`config.mk`:
```
export PLATFORM = ihp-sg13g2
export DESIGN_NAME = mux4_rr_sched
export DESIGN_NICKNAME = d
export VERILOG_FILES = /design/src/rtl/mux4_rr_sched.sv
export SDC_FILE = /design/constraint.sdc
export NUM_CORES = 1
export LEC_CHECK = 0
export ABC_AREA = 1
export BUFFER_PORTS_ARGS = -buffer_cell sg13g2_buf_4
export CORE_AREA = 24 24 87 90
export DETAILED_ROUTE_END_ITERATION = 16
export DIE_AREA = 0 0 111 114
export GPL_ROUTABILITY_DRIVEN = 0
export PLACE_DENSITY = 0.57
export SLEW_MARGIN = 20
export SYNTH_ARGS = -nofsm -noshare
export SYNTH_HDL_FRONTEND = slang
export SYNTH_SLANG_ARGS = --single-unit
```
`constraint.sdc`:
```
create_clock -name clk_i -period 1.5 [get_ports clk_i]
set_input_delay 0.225 -clock clk_i [delete_from_list [all_inputs] [get_ports clk_i]]
set_output_delay 0.225 -clock clk_i [all_outputs]
set_load 0.05 [all_outputs]
```
`src/rtl/mux4_rr_sched.sv`:
```
// Round-robin scheduler driving the select of a shared 4:1 mux.
// A grant is held for up to MAX_BEATS beats or until its owner stops requesting.
module mux4_rr_sched #(
  parameter int MAX_BEATS = 4,
  parameter int CNT_W     = $clog2(MAX_BEATS + 1)
) (
  input  logic             clk_i,
  input  logic             rst_ni,
  input  logic [3:0]       req_i,
  input  logic             ready_i,
  output logic [3:0]       gnt_o,
  output logic [1:0]       sel_o,
  output logic             valid_o,
  output logic             busy_o,
  output logic [CNT_W-1:0] beat_cnt_o
);

  typedef enum logic {
    IDLE,
    GRANT
  } state_t;

  localparam logic [CNT_W-1:0] LAST = CNT_W'(MAX_BEATS - 1);

  state_t           r_state;
  logic [3:0]       r_gnt;
  logic [1:0]       r_sel;
  logic [1:0]       r_ptr;
  logic [CNT_W-1:0] r_cnt;

  logic       w_busy;
  logic       w_valid;
  logic       w_beat;
  logic       w_rel;
  logic       w_arb;
  logic       w_found;
  logic [1:0] w_win;

  assign w_busy  = (r_state == GRANT);
  assign w_valid = w_busy & req_i[r_sel];
  assign w_beat  = w_valid & ready_i;
  assign w_rel   = w_busy &
                   (~req_i[r_sel] | (w_beat & (r_cnt == LAST)));
  assign w_arb   = ~w_busy | w_rel;

  // Scan from the pointer upward; first requester found wins.
  always_comb begin
    w_found = 1'b0;
    w_win   = r_ptr;
    for (int i = 0; i < 4; i++) begin
      if (!w_found && req_i[r_ptr + 2'(i)]) begin
        w_found = 1'b1;
        w_win   = r_ptr + 2'(i);
      end
    end
  end

  always_ff @(posedge clk_i or negedge rst_ni) begin
    if (!rst_ni) begin
      r_state <= IDLE;
      r_gnt   <= '0;
      r_sel   <= '0;
      r_ptr   <= '0;
      r_cnt   <= '0;
    end else if (w_arb) begin
      r_cnt <= '0;
      if (w_found) begin
        r_state <= GRANT;
        r_gnt   <= 4'b0001 << w_win;
        r_sel   <= w_win;
        r_ptr   <= w_win + 2'd1;
      end else begin
        r_state <= IDLE;
        r_gnt   <= '0;
      end
    end else if (w_beat) begin
      r_cnt <= r_cnt + 1'b1;
    end
  end

  assign gnt_o      = r_gnt;
  assign sel_o      = r_sel;
  assign valid_o    = w_valid;
  assign busy_o     = w_busy;
  assign beat_cnt_o = r_cnt;

endmodule

```
After elaboration in Yosys (flattened, before gate mapping)

Cells that the tools add are included.

Bits in registers: 12
Bits of input ports: 7
Output and inout port bits: 11

$add $sub $neg: 5
Magnitude comparators: 5
Eq/ne operators: 1
Shifts and indexed selects: 1
Mux-type cells: 21
Bitwise logic cells: 8
Reductions and logical operators: 8

Operators by type and width:

| cell                                                                  | number |
|---|---|
| 2-bit by 3-bit < comparator with 1-bit output (second input constant) | 5 |
| 1-bit binary-select mux with 2-bit select                             | 5 |
| 1-bit two-way mux                                                     | 10 |
| 2-bit two-way mux                                                     | 3 |
| 3-bit two-way mux                                                     | 2 |
| 2-bit by 1-bit adder with 2-bit output (second input constant)        | 2 |
| 2-bit adder (second input constant)                                   | 2 |
| 1-bit bitwise AND                                                     | 4 |
| 4-bit two-way mux                                                     | 1 |
| 1-bit by 2-bit << shifter with 4-bit output (first input constant)    | 1 |
| 3-bit by 1-bit adder with 3-bit output (second input constant)        | 1 |
| 3-bit by 2-bit == test with 1-bit output (second input constant)      | 1 |
| 1-bit logical AND                                                     | 3 |
| 1-bit logical NOT                                                     | 3 |
| 1-bit NOT                                                             | 2 |
| 1-bit OR                                                              | 2 |
| 2-bit AND reduction                                                   | 1 |
| 2-bit nonzero test                                                    | 1 |

Logic depth before layout (Yosys ltp)

Gate-level depths: netlist (run 1).

Depth in word-level cells: 14
Mapped depth: 15
Depth with buffers taken out: 14

Worst setup path before layout (run 1)

No wires, ideal clock.

Kind: register -> register
Start: register r_sel[0], in the netlist sel_o[0]
End: register r_gnt[3], in the netlist gnt_o[3]
Setup time: 127 ps
Arrival time: 1089 ps
Data required time: 1373 ps
Setup slack: 283 ps
Cell stages (with the launch flop): 11
Path through: dfrbpq_1 a21oi_1 o21ai_1 o21ai_1 nand2_1 nor2b_1 nor2_2 nand3_1 inv_1 nand2_1 o21ai_1

Word-level cells in the longest chain between the ends: 8
Elaborated cells between the ends (all ways): 9
Classes of those cells: 2 x mux; 7 x bitwise

Ends and longest elaborated chain:

| item                                        | line   | source |
|---|---|---|
| start, declared                             | 27     | `logic [1:0] r_sel;` |
| start signal, assigned                      | 70     | `r_sel <= w_win;` |
| 1-bit binary-select mux with 2-bit select * | 40, 43 |  |
| 1-bit two-way mux (not written as such) *   | 40, 43 |  |
| 1-bit bitwise AND                           | 40     | `assign w_valid = w_busy & req_i[r_sel];` |
| 1-bit bitwise AND                           | 41     | `assign w_beat = w_valid & ready_i;` |
| 1-bit bitwise AND                           | 43     | `(~req_i[r_sel] \| (w_beat & (r_cnt == LAST)));` |
| 1-bit OR *                                  | 43     |  |
| 1-bit bitwise AND *                         | 42     | `assign w_rel = w_busy &` |
| 1-bit OR *                                  | 44     | `assign w_arb = ~w_busy \| w_rel;` |
| end signal, assigned                        | 69     | `r_gnt <= 4'b0001 << w_win;` |
| end, declared                               | 26     | `logic [3:0] r_gnt;` |

Every way passes the cells marked *; elsewhere a longest branch is shown, timed or not. The select of a mux whose other input is x is not followed.
A chain may end at the register's enable or synchronous reset.

Worst setup path after layout (run 1)

Start: register r_ptr[0]
End: register r_gnt[1], in the netlist gnt_o[1]

Word-level cells in the longest chain between the ends: 14
Elaborated cells between the ends (all ways): 26
Classes of those cells: 3 x add/sub; 1 x shift; 16 x mux; 6 x reduce/logical

Ends and longest elaborated chain:

| item                                                                                            | line | source |
|---|---|---|
| start, declared                                                                                 | 28   | `logic [1:0] r_ptr;` |
| start signal, assigned                                                                          | 71   | `r_ptr <= w_win + 2'd1;` |
| parallel branches: the longest is 13 deep, another holds 2-bit by 1-bit adder with 2-bit output | --   |  |
| 4-bit two-way mux *                                                                             | 67   | `if (w_found) begin` |

Every way passes the cells marked *. The select of a mux whose other input is x is not followed.

==> results of run 1 <==
critical path: cells and delay by family, from the launching register on:
family                 cells  cell delay [ns]
buffers and inverters      2             0.21
flip-flops                 1             0.22
AND/OR/NAND/NOR            8             0.73
AO/OA/AOI/OAI              1             0.08
area by class of cell:
type	instances	area [um^2]
fillers	244	2080
flip-flops and latches	12	591
inverters	17	94.3
repair buffers	24	305
multi-input cells	84	706
clock buffers	3	27.2
power by group through the flow:
| stage | combinational (mW) | clock, mW | sequential, mW |
|---|---|---|---|
| after global routing | 1.30 | 0.117 | 0.708 |
| after global placement | 1.10 | 0 | 0.699 |
| after detailed placement | 1.10 | 0 | 0.701 |
| final | 1.15 | 0.102 | 0.699 |
| after floorplan | 0.731 | 0 | 0.812 |
| after CTS | 1.11 | 0.106 | 0.693 |
synth_stat cells, types with 2 or more instances:
master    count
a21oi_1       4
dfrbpq_1     12
o21ai_1       8
nand2_1      41
nand4_1       2
nor2_1        8
nand2_2       3
nand3_1       9
buf_8         2
nor2b_1       2
inv_1        16
nor2_2        2
how the worst max path moves through the flow:
stage	startpoint	endpoint	slack, ns	depth (start not counted)
finish	r_ptr[0]$_DFFE_PN0P_	gnt_o[1]$_DFFE_PN0P_	0.15	11
global route	r_ptr[0]$_DFFE_PN0P_	gnt_o[1]$_DFFE_PN0P_	-0.006	11
CTS	r_ptr[0]$_DFFE_PN0P_	gnt_o[3]$_DFFE_PN0P_	0.0006	13
detailed placement	r_ptr[0]$_DFFE_PN0P_	gnt_o[3]$_DFFE_PN0P_	0.03	12
global placement	r_ptr[0]$_DFFE_PN0P_	gnt_o[3]$_DFFE_PN0P_	0.02	12
floorplan	sel_o[0]$_DFFE_PN0P_	gnt_o[3]$_DFFE_PN0P_	0.28	10
registers in the layout, summed over array words and instances, names as in the netlist:
| register | flops |
|---|---|
| beat_cnt_o | 3 |
| busy_o | 1 |
| gnt_o | 4 |
| r_ptr | 2 |
| sel_o | 2 |
routing by layer:
metal / share of wire / track usage / routed length [um]
Metal5: 0 / 0 / 0
Metal4: 0.00075 / 0 / 2
Metal3: 0.48 / 0.0540 / 1260
Metal2: 0.52 / 0.0717 / 1380
stage by stage:
stage                     std cells  setup TNS [ns]
after CTS                       137               0
after global placement          134               0
after detailed placement        134               0
after global routing            140        -0.00555
after floorplan                 115               0
final                           140               0
cell families after synthesis:
family | Yosys count | synth area share
and+or+nand+nor | 69 | 0.383
AOI/OAI and AO/OA | 12 | 0.0759
buffers and inverters | 19 | 0.0986
xor gates and xnor gates | 2 | 0.0202
muxes | 1 | 0.0126
DFF | 12 | 0.410
repair_timing:
| action | 4_1_cts | 5_1_grt |
|---|---|---|
| setup buffers | 0 | 3 |
| resized for setup | 0 | 4 |
| endpoints found under the setup margin | 0 | 7 |
==> key figures, run 1 <==
Run status
  – Status: finished clean

Floorplanning
  – Core area: 3800 um^2
  – Die area: 12,700 um^2
  – Die W: roughly 110 um
  – Ports: 18
  – Taps Inserted: 0
  – Initial Util: 0.377
  – Die Height: roughly 110 um
  – Cell Rows: 16

Setup path
  – CP Cell Sequence: buf_4 -> nand2_1 -> nand2_2 -> nand2_1 -> nand2_2 -> nor2_2 -> nand3_1 -> nand3_1 -> nand3_1 -> buf_1 -> o21ai_1
  – Data arrival, critical path: between 1 and 1.5 ns
  – R2r worst-path depth: 11
  – Most used cell, CP: nand3_1
  – Critical R2R Launch: r_ptr[0]$_DFFE_PN0P_
  – Register-to-register setup slack: 0.15 ns
  – CP max stage delay: approximately 0.22 ns
  – Reg2reg end: gnt_o[1]$_DFFE_PN0P_
  – Startpoint Class: register
  – Critical path type: register to register
  – CP max FO: 7
  – CP max-delay cell: dfrbpq_2
  – CP endpoint kind: register
  – Req. time, crit path: 1.54 ns

Power
  – Switching power share of the total: 0.439
  – Clk pwr share: 0.053
  – VDD IR max: 22,800 uV
  – Leak: between 100 and 150 nW
  – Pwr dens: 1130 nW/um^2
  – Register share of total power: 0.358
  – Switching pwr: 857 uW
  – Combinational share of power: 0.589
  – Internal power: between 1 and 1.5 mW
  – Final Total Pwr: between 1.5 and 2 mW

Final layout
  – Cell area after layout: approximately 1700 um^2
  – Util after Layout: 0.453
  – Nets: between 100 and 150
  – Most frequent cells in the layout: nand2_1 (41), buf_4 (18), inv_1 (16), dfrbpq_1 (10), nand3_1 (9)
  – Ratio of cells with drive above 1 in the final layout: 0.207
  – Most common cell after layout, fill and taps aside: nand2_1
  – Ant diodes: 0
  – Layout area overhead: 20.1%

Global routing
  – Vias in the first global route: 779
  – Largest net degree at the start of global routing: 8
  – GRT overflow: 0
  – Total GRT Usage: 0.0309
  – Antenna violations before repair: 0
  – First-pass GRT wire length: 4.43 mm

Placement
  – Number of port buffers: 17
  – Area after DPL: 1660 um^2
  – Setup slack at placement: ~0.028 ns
  – HPWL Detailed: 2.19 mm

Min path
  – Worst Hold Launch: ready_i
  – Hold crit path type: input port to register
  – Hold Path Sink: beat_cnt_o[0]$_DFFE_PN0P_
  – Hold path cells: 3

Clock network
  – Maximum level of the CTS H-tree: 1
  – Clk buf depth: 2
  – Clock-pin slew on the worst setup and hold paths: 0.07 ns
  – Worst skew pair latency: approximately 0.17 ns
  – CTS tree: built
  – Root buf cell: buf_2
  – Hold_buf cts: 0
  – TritonCTS buffer count: 3
  – Clock sink total: 12

Drt
  – DR vias/cell: roughly 5.3
  – 1st-pass router iterations: 4
  – Drt first-iter violations: 46
  – Post-DR wirelength/cell: 18.9 um
  – Post-DRT Antenna Nets: 0
  – Routed via count: about 740
  – DRC Markers: 0
  – Final wirelength: roughly 2.7 mm

Synthesis
  – YS warnings: 1
  – Synth area leader: dfrbpq_1
  – Share of the synthesized area in the top cell type: 0.410
  – Synthesized instance count: 115
  – Synth Flop Type: dfrbpq_1
  – #FFs+latches synth: 12
  – Mean cell area of the mapped netlist: 12.5 um^2
  – Syn Std Cell Area: 1440 um^2
  – Sequential element share of the synthesized area: 0.410
  – Distinct cell type count after synthesis: 18
  – Syn Nets: 122
  – Largest cells by area after synthesis: dfrbpq_1 (41%), nand2_1 (21%), inv_1 (6.1%)

Timing
  – Final Hold Slack: approximately 0.24 ns
  – Final Worst Setup Slack: 0.147 ns
  – Fmax: 739 MHz
  – Hold Vio Cnt, Final: 0
  – Max Slew Vio Count: 0
  – Max-fanout violation count: 0
  – Headroom to the max-slew limit: 0.915
  – Final Cycle Share: 0.902
  – Final setup violation count: 0
  – Min Tclk post-route: ~1.4 ns
  – Least-Margin Pin Slew: 0.214 ns
  – Clk_skew: between 0.0015 and 0.002 ns

Job
  – Max Cap Viol: 0
Note: power is estimated with default switching activity, not from simulation.
==> inputs of run 2 (changes only) <==
CORE_AREA = 18 18 81 84   (was 24 24 87 90)
DIE_AREA = 0 0 99 102   (was 0 0 111 114)
==> run 2 against run 1 <==
Effect of this change:
- utilization down 2.1 points
- die area is 20% lower
- clock power decreased by 4%
- cell area increased by 0.63%
- combinational power about the same
- wire length down 3.8%
- critical path depth is 1 higher
- worst setup slack got worse by 0.016 ns
- critical path type unchanged
==> key figures, run 2 (synthesis gave the netlist of run 1 again) <==
Run status
  – Status: finished clean

Global routing
  – Largest net degree at the start of global routing: 9
  – Metal2 Track Usage GR: 0.0898
  – Antenna violations before repair: 0
  – GRT overflow: 0
  – Vias in the first global route: 785
  – Metal3 usage: 0.0635
  – Gr busiest metal: Metal2
  – First-pass GRT wire length: 4.29 mm
  – Total GRT Usage: 0.0378
  – GR Util Metal4: 0

Final layout
  – Register area: a little under 600 um^2
  – Layout area overhead: 20.9%
  – Most frequent cells in the layout: nand2_1 (41), buf_4 (17), inv_1 (16), dfrbpq_1 (10), nand3_1 (9)
  – Util after Layout: 0.433
  – Multi-input gate area: 706 um^2
  – Nets: 151
  – Cell area after layout: 1730 um^2
  – Most common cell after layout, fill and taps aside: nand2_1
  – Fillers: 267
  – Max reg flops: 4
  – Ant diodes: 0
  – Ratio of cells with drive above 1 in the final layout: 0.211

Timing
  – Min Tclk post-route: 1.37 ns
  – Final Cycle Share: 0.913
  – Final Hold Slack: roughly 0.25 ns
  – Max-fanout violation count: 0
  – Hold Vio Cnt, Final: 0
  – Clk_skew: between 0.0009 and 0.001 ns
  – Setup TNS: 0 ns
  – Final Worst Setup Slack: 0.131 ns
  – Headroom to the max-slew limit: 0.919
  – Final setup violation count: 0
  – Fmax: 730 MHz
  – Least-Margin Pin Slew: 0.202 ns
  – Max Slew Vio Count: 0

Drt
  – Routed via count: 765
  – Final wirelength: 2.55 mm
  – Post-DRT Antenna Nets: 0
  – Post-DR wirelength/cell: 18.0 um
  – 1st-pass router iterations: 4
  – DR WL Metal3: 1.12 mm
  – Drt first-iter violations: 24
  – Metal4 WL: 16 um
  – DR vias/cell: 5.39
  – DRC Markers: 0
  – Metal2 wire length: roughly 1.4 mm

Placement
  – Area after DPL: 1670 um^2
  – Setup slack at placement: 0.0618 ns
  – HPWL Detailed: 2.11 mm
  – Number of port buffers: 17

Setup path
  – Req. time, crit path: 1.54 ns
  – Startpoint Class: register
  – Data arrival, critical path: 1.41 ns
  – Critical path type: register to register
  – CP max FO: 8
  – CP endpoint kind: register

Clock network
  – Root buf cell: buf_2
  – Clk buf depth: 2
  – TritonCTS buffer count: 3
  – Worst skew pair latency: 0.16 ns
  – Clock-pin slew on the worst setup and hold paths: 0.06 ns
  – CTS tree: built
  – Maximum level of the CTS H-tree: 1
  – Clock sink total: 12

Floorplanning
  – Core area: 4010 um^2
  – Taps Inserted: 0
  – Die W: 99 um
  – Cell Rows: 17
  – Ports: 18
  – Initial Util: 0.358
  – Die area: 10,100 um^2
  – Die Height: ~100 um

Power
  – Register share of total power: 0.359
  – Leak: 148 nW
  – VDD IR max: around 5700 uV
  – Switching power share of the total: 0.439
  – Switching pwr: 860 uW
  – Pwr dens: 1130 nW/um^2
  – Internal power: 1.10 mW
  – Combinational share of power: 0.592
  – Clk pwr share: 0.050

Min path
  – Hold crit path type: input port to register

Job
  – Max Cap Viol: 0
[run 2: stage by stage]
stage          cells  power [mW]
3_5_place_dp     134        1.81
2_1_floorplan    115        1.54
3_3_place_gp     134        1.79
5_1_grt          142        2.13
6_report         142        1.96
4_1_cts          137        1.91
[run 2: path summary, 6_finish.rpt]
check	startpoint	endpoint	slack, ns	depth (start not counted)
worst max-delay path	r_ptr[0]$_DFFE_PN0P_	gnt_o[3]$_DFFE_PN0P_	0.13	12
worst min-delay path	ready_i	beat_cnt_o[0]$_DFFE_PN0P_	0.25	3
worst max register to register	r_ptr[0]$_DFFE_PN0P_	gnt_o[3]$_DFFE_PN0P_	0.13	12
worst min register to register	beat_cnt_o[2]$_DFFE_PN0P_	beat_cnt_o[2]$_DFFE_PN0P_	0.30	2
max in group asynchronous	rst_ni	beat_cnt_o[1]$_DFFE_PN0P_	0.98	2
min in group asynchronous	rst_ni	r_ptr[1]$_DFFE_PN0P_	0.26	1
[run 2: cell type report]
| cell class | instances | area share |
|---|---|---|
| multi-input combinational | 84 | 0.407 |
| sequential | 12 | 0.341 |
| timing repair buffer | 26 | 0.182 |
| inverter | 17 | 0.0544 |
| clock buffer | 3 | 0.0157 |
[run 2: power groups by stage]
stage / Clock, mW / Combinational [mW] / Sequential, mW
floorplan: 0 / 0.731 / 0.812
global placement: 0 / 1.09 / 0.700
detailed placement: 0 / 1.10 / 0.705
CTS: 0.103 / 1.11 / 0.697
global route: 0.113 / 1.30 / 0.714
finish: 0.0979 / 1.16 / 0.703
[run 2: worst max-delay path, stage by stage (launching register included)]
cell      delay (ns)
dfrbpq_2        0.25
inv_2           0.08
nand2_1         0.05
nand2_2         0.08
nand2_1         0.07
nand2_2         0.07
nor2_2          0.08
nand3_1         0.12
nand3_1         0.09
nand3_1         0.17
inv_1           0.08
nand2_1         0.06
o21ai_1         0.04
[run 2: routing by layer]
metal   up-vias  part of all wire
Metal3        6              0.44
Metal4        0            0.0063
Metal5        -                 0
Metal2      339              0.56
Metal1      420                 -
[run 2: timing repair]
item                                    CTS  global route
hold buffers                              0             0
endpoints found under the hold margin     0             0
setup buffers                             0             5
gates resized for setup                   0             3
endpoints found under the setup margin    0             6
==> inputs of run 3 (changes only) <==
PLACE_DENSITY = default   (was 0.57)
==> run 3 against run 2 <==
Effect of this change:
- non-clock buffer count decreased by 2
- via count increased by 0.92%
- clock power increased by 4%
- cell area decreased by 0.63%
- count of clock-buffer cells in the layout unchanged
- final cell count decreased by 1.4%
- critical endpoint is now sel_o[0]$_DFFE_PN0P_
==> key figures, run 3 (synthesis gave the netlist of run 1 again) <==
Run status
  – Status: finished clean

Clock network
  – Clock sink total: 12
  – Clock-pin slew on the worst setup and hold paths: 0.06 ns
  – CTS tree: built
  – Root buf cell: buf_2
  – TritonCTS buffer count: 3
  – Clk buf depth: 2
  – Hold_buf cts: 0
  – Worst skew pair latency: 0.17 ns
  – Maximum level of the CTS H-tree: 1

Power
  – Switching power share of the total: 0.441
  – Internal power: 1.10 mW
  – Clk pwr share: 0.052
  – Pwr dens: 1140 nW/um^2
  – Combinational share of power: 0.592
  – VDD IR max: 4530 uV
  – Register share of total power: 0.356
  – Switching pwr: 867 uW
  – Leak: 148 nW

Setup path
  – Register-to-register setup slack: 0.10 ns
  – CP max FO: 7
  – Data arrival, critical path: 1.46 ns
  – CP endpoint kind: register
  – Critical path type: register to register
  – Startpoint Class: register
  – Req. time, crit path: 1.56 ns

Timing
  – Max-fanout violation count: 0
  – Final Cycle Share: 0.932
  – Final setup violation count: 0
  – Least-Margin Pin Slew: 0.171 ns
  – Hold Vio Cnt, Final: 0
  – Clk_skew: 0.00177 ns
  – Max Slew Vio Count: 0
  – Headroom to the max-slew limit: 0.932
  – Setup TNS: 0 ns
  – Fmax: 716 MHz
  – Min Tclk post-route: 1.40 ns

Floorplanning
  – Ports: 18
  – Die Height: 102 um
  – Core area: 4010 um^2
  – Taps Inserted: 0
  – Initial Util: 0.358
  – Cell Rows: 17
  – Die W: 99 um
  – Die area: 10,100 um^2

Drt
  – Final wirelength: around 2.6 mm
  – Post-DR wirelength/cell: about 19 um
  – Drt first-iter violations: 52
  – DRC Markers: 0
  – 1st-pass router iterations: 4
  – DR vias/cell: 5.51
  – Routed via count: 772
  – Post-DRT Antenna Nets: 0

Final layout
  – Ratio of cells with drive above 1 in the final layout: 0.221
  – Nets: 149
  – Ant diodes: 0
  – Cell area after layout: 1720 um^2
  – Register area: about 590 um^2
  – Most common cell after layout, fill and taps aside: nand2_1
  – Most frequent cells in the layout: nand2_1 (40), buf_4 (17), inv_1 (16), dfrbpq_1 (10), nand3_1 (9)
  – Max reg flops: 4
  – Fillers: 271
  – Multi-input gate area: 709 um^2
  – Layout area overhead: 20.1%

Job
  – Max Cap Viol: 0

Global routing
  – GRT overflow: 0
  – Largest net degree at the start of global routing: 9
  – Antenna violations before repair: 0
  – First-pass GRT wire length: approximately 4.4 mm
  – Vias in the first global route: 764
  – Total GRT Usage: 0.0388

Min path
  – Hold crit path type: input port to register

Placement
  – HPWL Detailed: around 2.2 mm
  – Area after DPL: 1660 um^2
  – Number of port buffers: 17
-- run 3: final timing paths --
kind	start	to	depth (start not counted)
worst max-delay path	r_ptr[0]$_DFFE_PN0P_	sel_o[0]$_DFFE_PN0P_	13
worst min-delay path	ready_i	beat_cnt_o[0]$_DFFE_PN0P_	3
worst max register to register	r_ptr[0]$_DFFE_PN0P_	sel_o[0]$_DFFE_PN0P_	13
worst min register to register	beat_cnt_o[2]$_DFFE_PN0P_	beat_cnt_o[2]$_DFFE_PN0P_	2
max in group asynchronous	rst_ni	gnt_o[3]$_DFFE_PN0P_	2
min in group asynchronous	rst_ni	beat_cnt_o[1]$_DFFE_PN0P_	1
-- run 3: layout make-up --
| type | instances | share of cell area |
|---|---|---|
| inverter | 17 | 0.0547 |
| timing repair buffer | 24 | 0.175 |
| multi-input combinational | 84 | 0.412 |
| clock buffer | 3 | 0.0158 |
| sequential | 12 | 0.343 |
-- run 3: critical path, cell delays in order (launching register included) --
cell,delay (ns)
dfrbpq_2,0.22
buf_2,0.12
nand2_1,0.06
nand2_2,0.08
nand2_1,0.06
nand2_2,0.07
nor2_2,0.08
nand3_1,0.14
nand2_1,0.07
nand2_1,0.09
nand3_1,0.09
buf_1,0.10
buf_1,0.07
o21ai_1,0.04
-- run 3: layer usage --
metal   track usage  vias up  wire length [um]
Metal1            -      416                 -
Metal2        0.105      332              1540
Metal3       0.0550       24               966
Metal4            0        0               108
Metal5            0        -                 0
-- run 3: power groups by stage --
| stage | logic (mW) | registers, mW | clock network [mW] |
|---|---|---|---|
| 2_1_floorplan | 0.731 | 0.812 | 0 |
| 3_3_place_gp | 1.07 | 0.700 | 0 |
| 3_5_place_dp | 1.10 | 0.705 | 0 |
| 4_1_cts | 1.10 | 0.697 | 0.106 |
| 5_1_grt | 1.32 | 0.714 | 0.120 |
| 6_report | 1.16 | 0.700 | 0.102 |
-- run 3: timing repair --
| item | CTS | global route |
|---|---|---|
| setup buffers | 0 | 4 |
| setup endpoints to repair | 1 | 8 |
| pin swaps | 1 | 3 |
| resized for setup | 0 | 4 |
-- run 3: stage by stage --
| stage | setup slack [ns] | std cells | hold WS (ns) | util | total power [mW] |
|---|---|---|---|---|---|
| after floorplan | 0.283 | 115 | 0.322 | - | 1.54 |
| after global placement | 0.0929 | 133 | 0.279 | 0.413 | 1.77 |
| after detailed placement | 0.0223 | 133 | 0.285 | 0.413 | 1.81 |
| after CTS | 0.00132 | 136 | 0.236 | 0.420 | 1.91 |
| after global routing | -0.0201 | 140 | 0.235 | 0.430 | 2.15 |
| final | 0.103 | 140 | 0.236 | 0.430 | 1.97 |
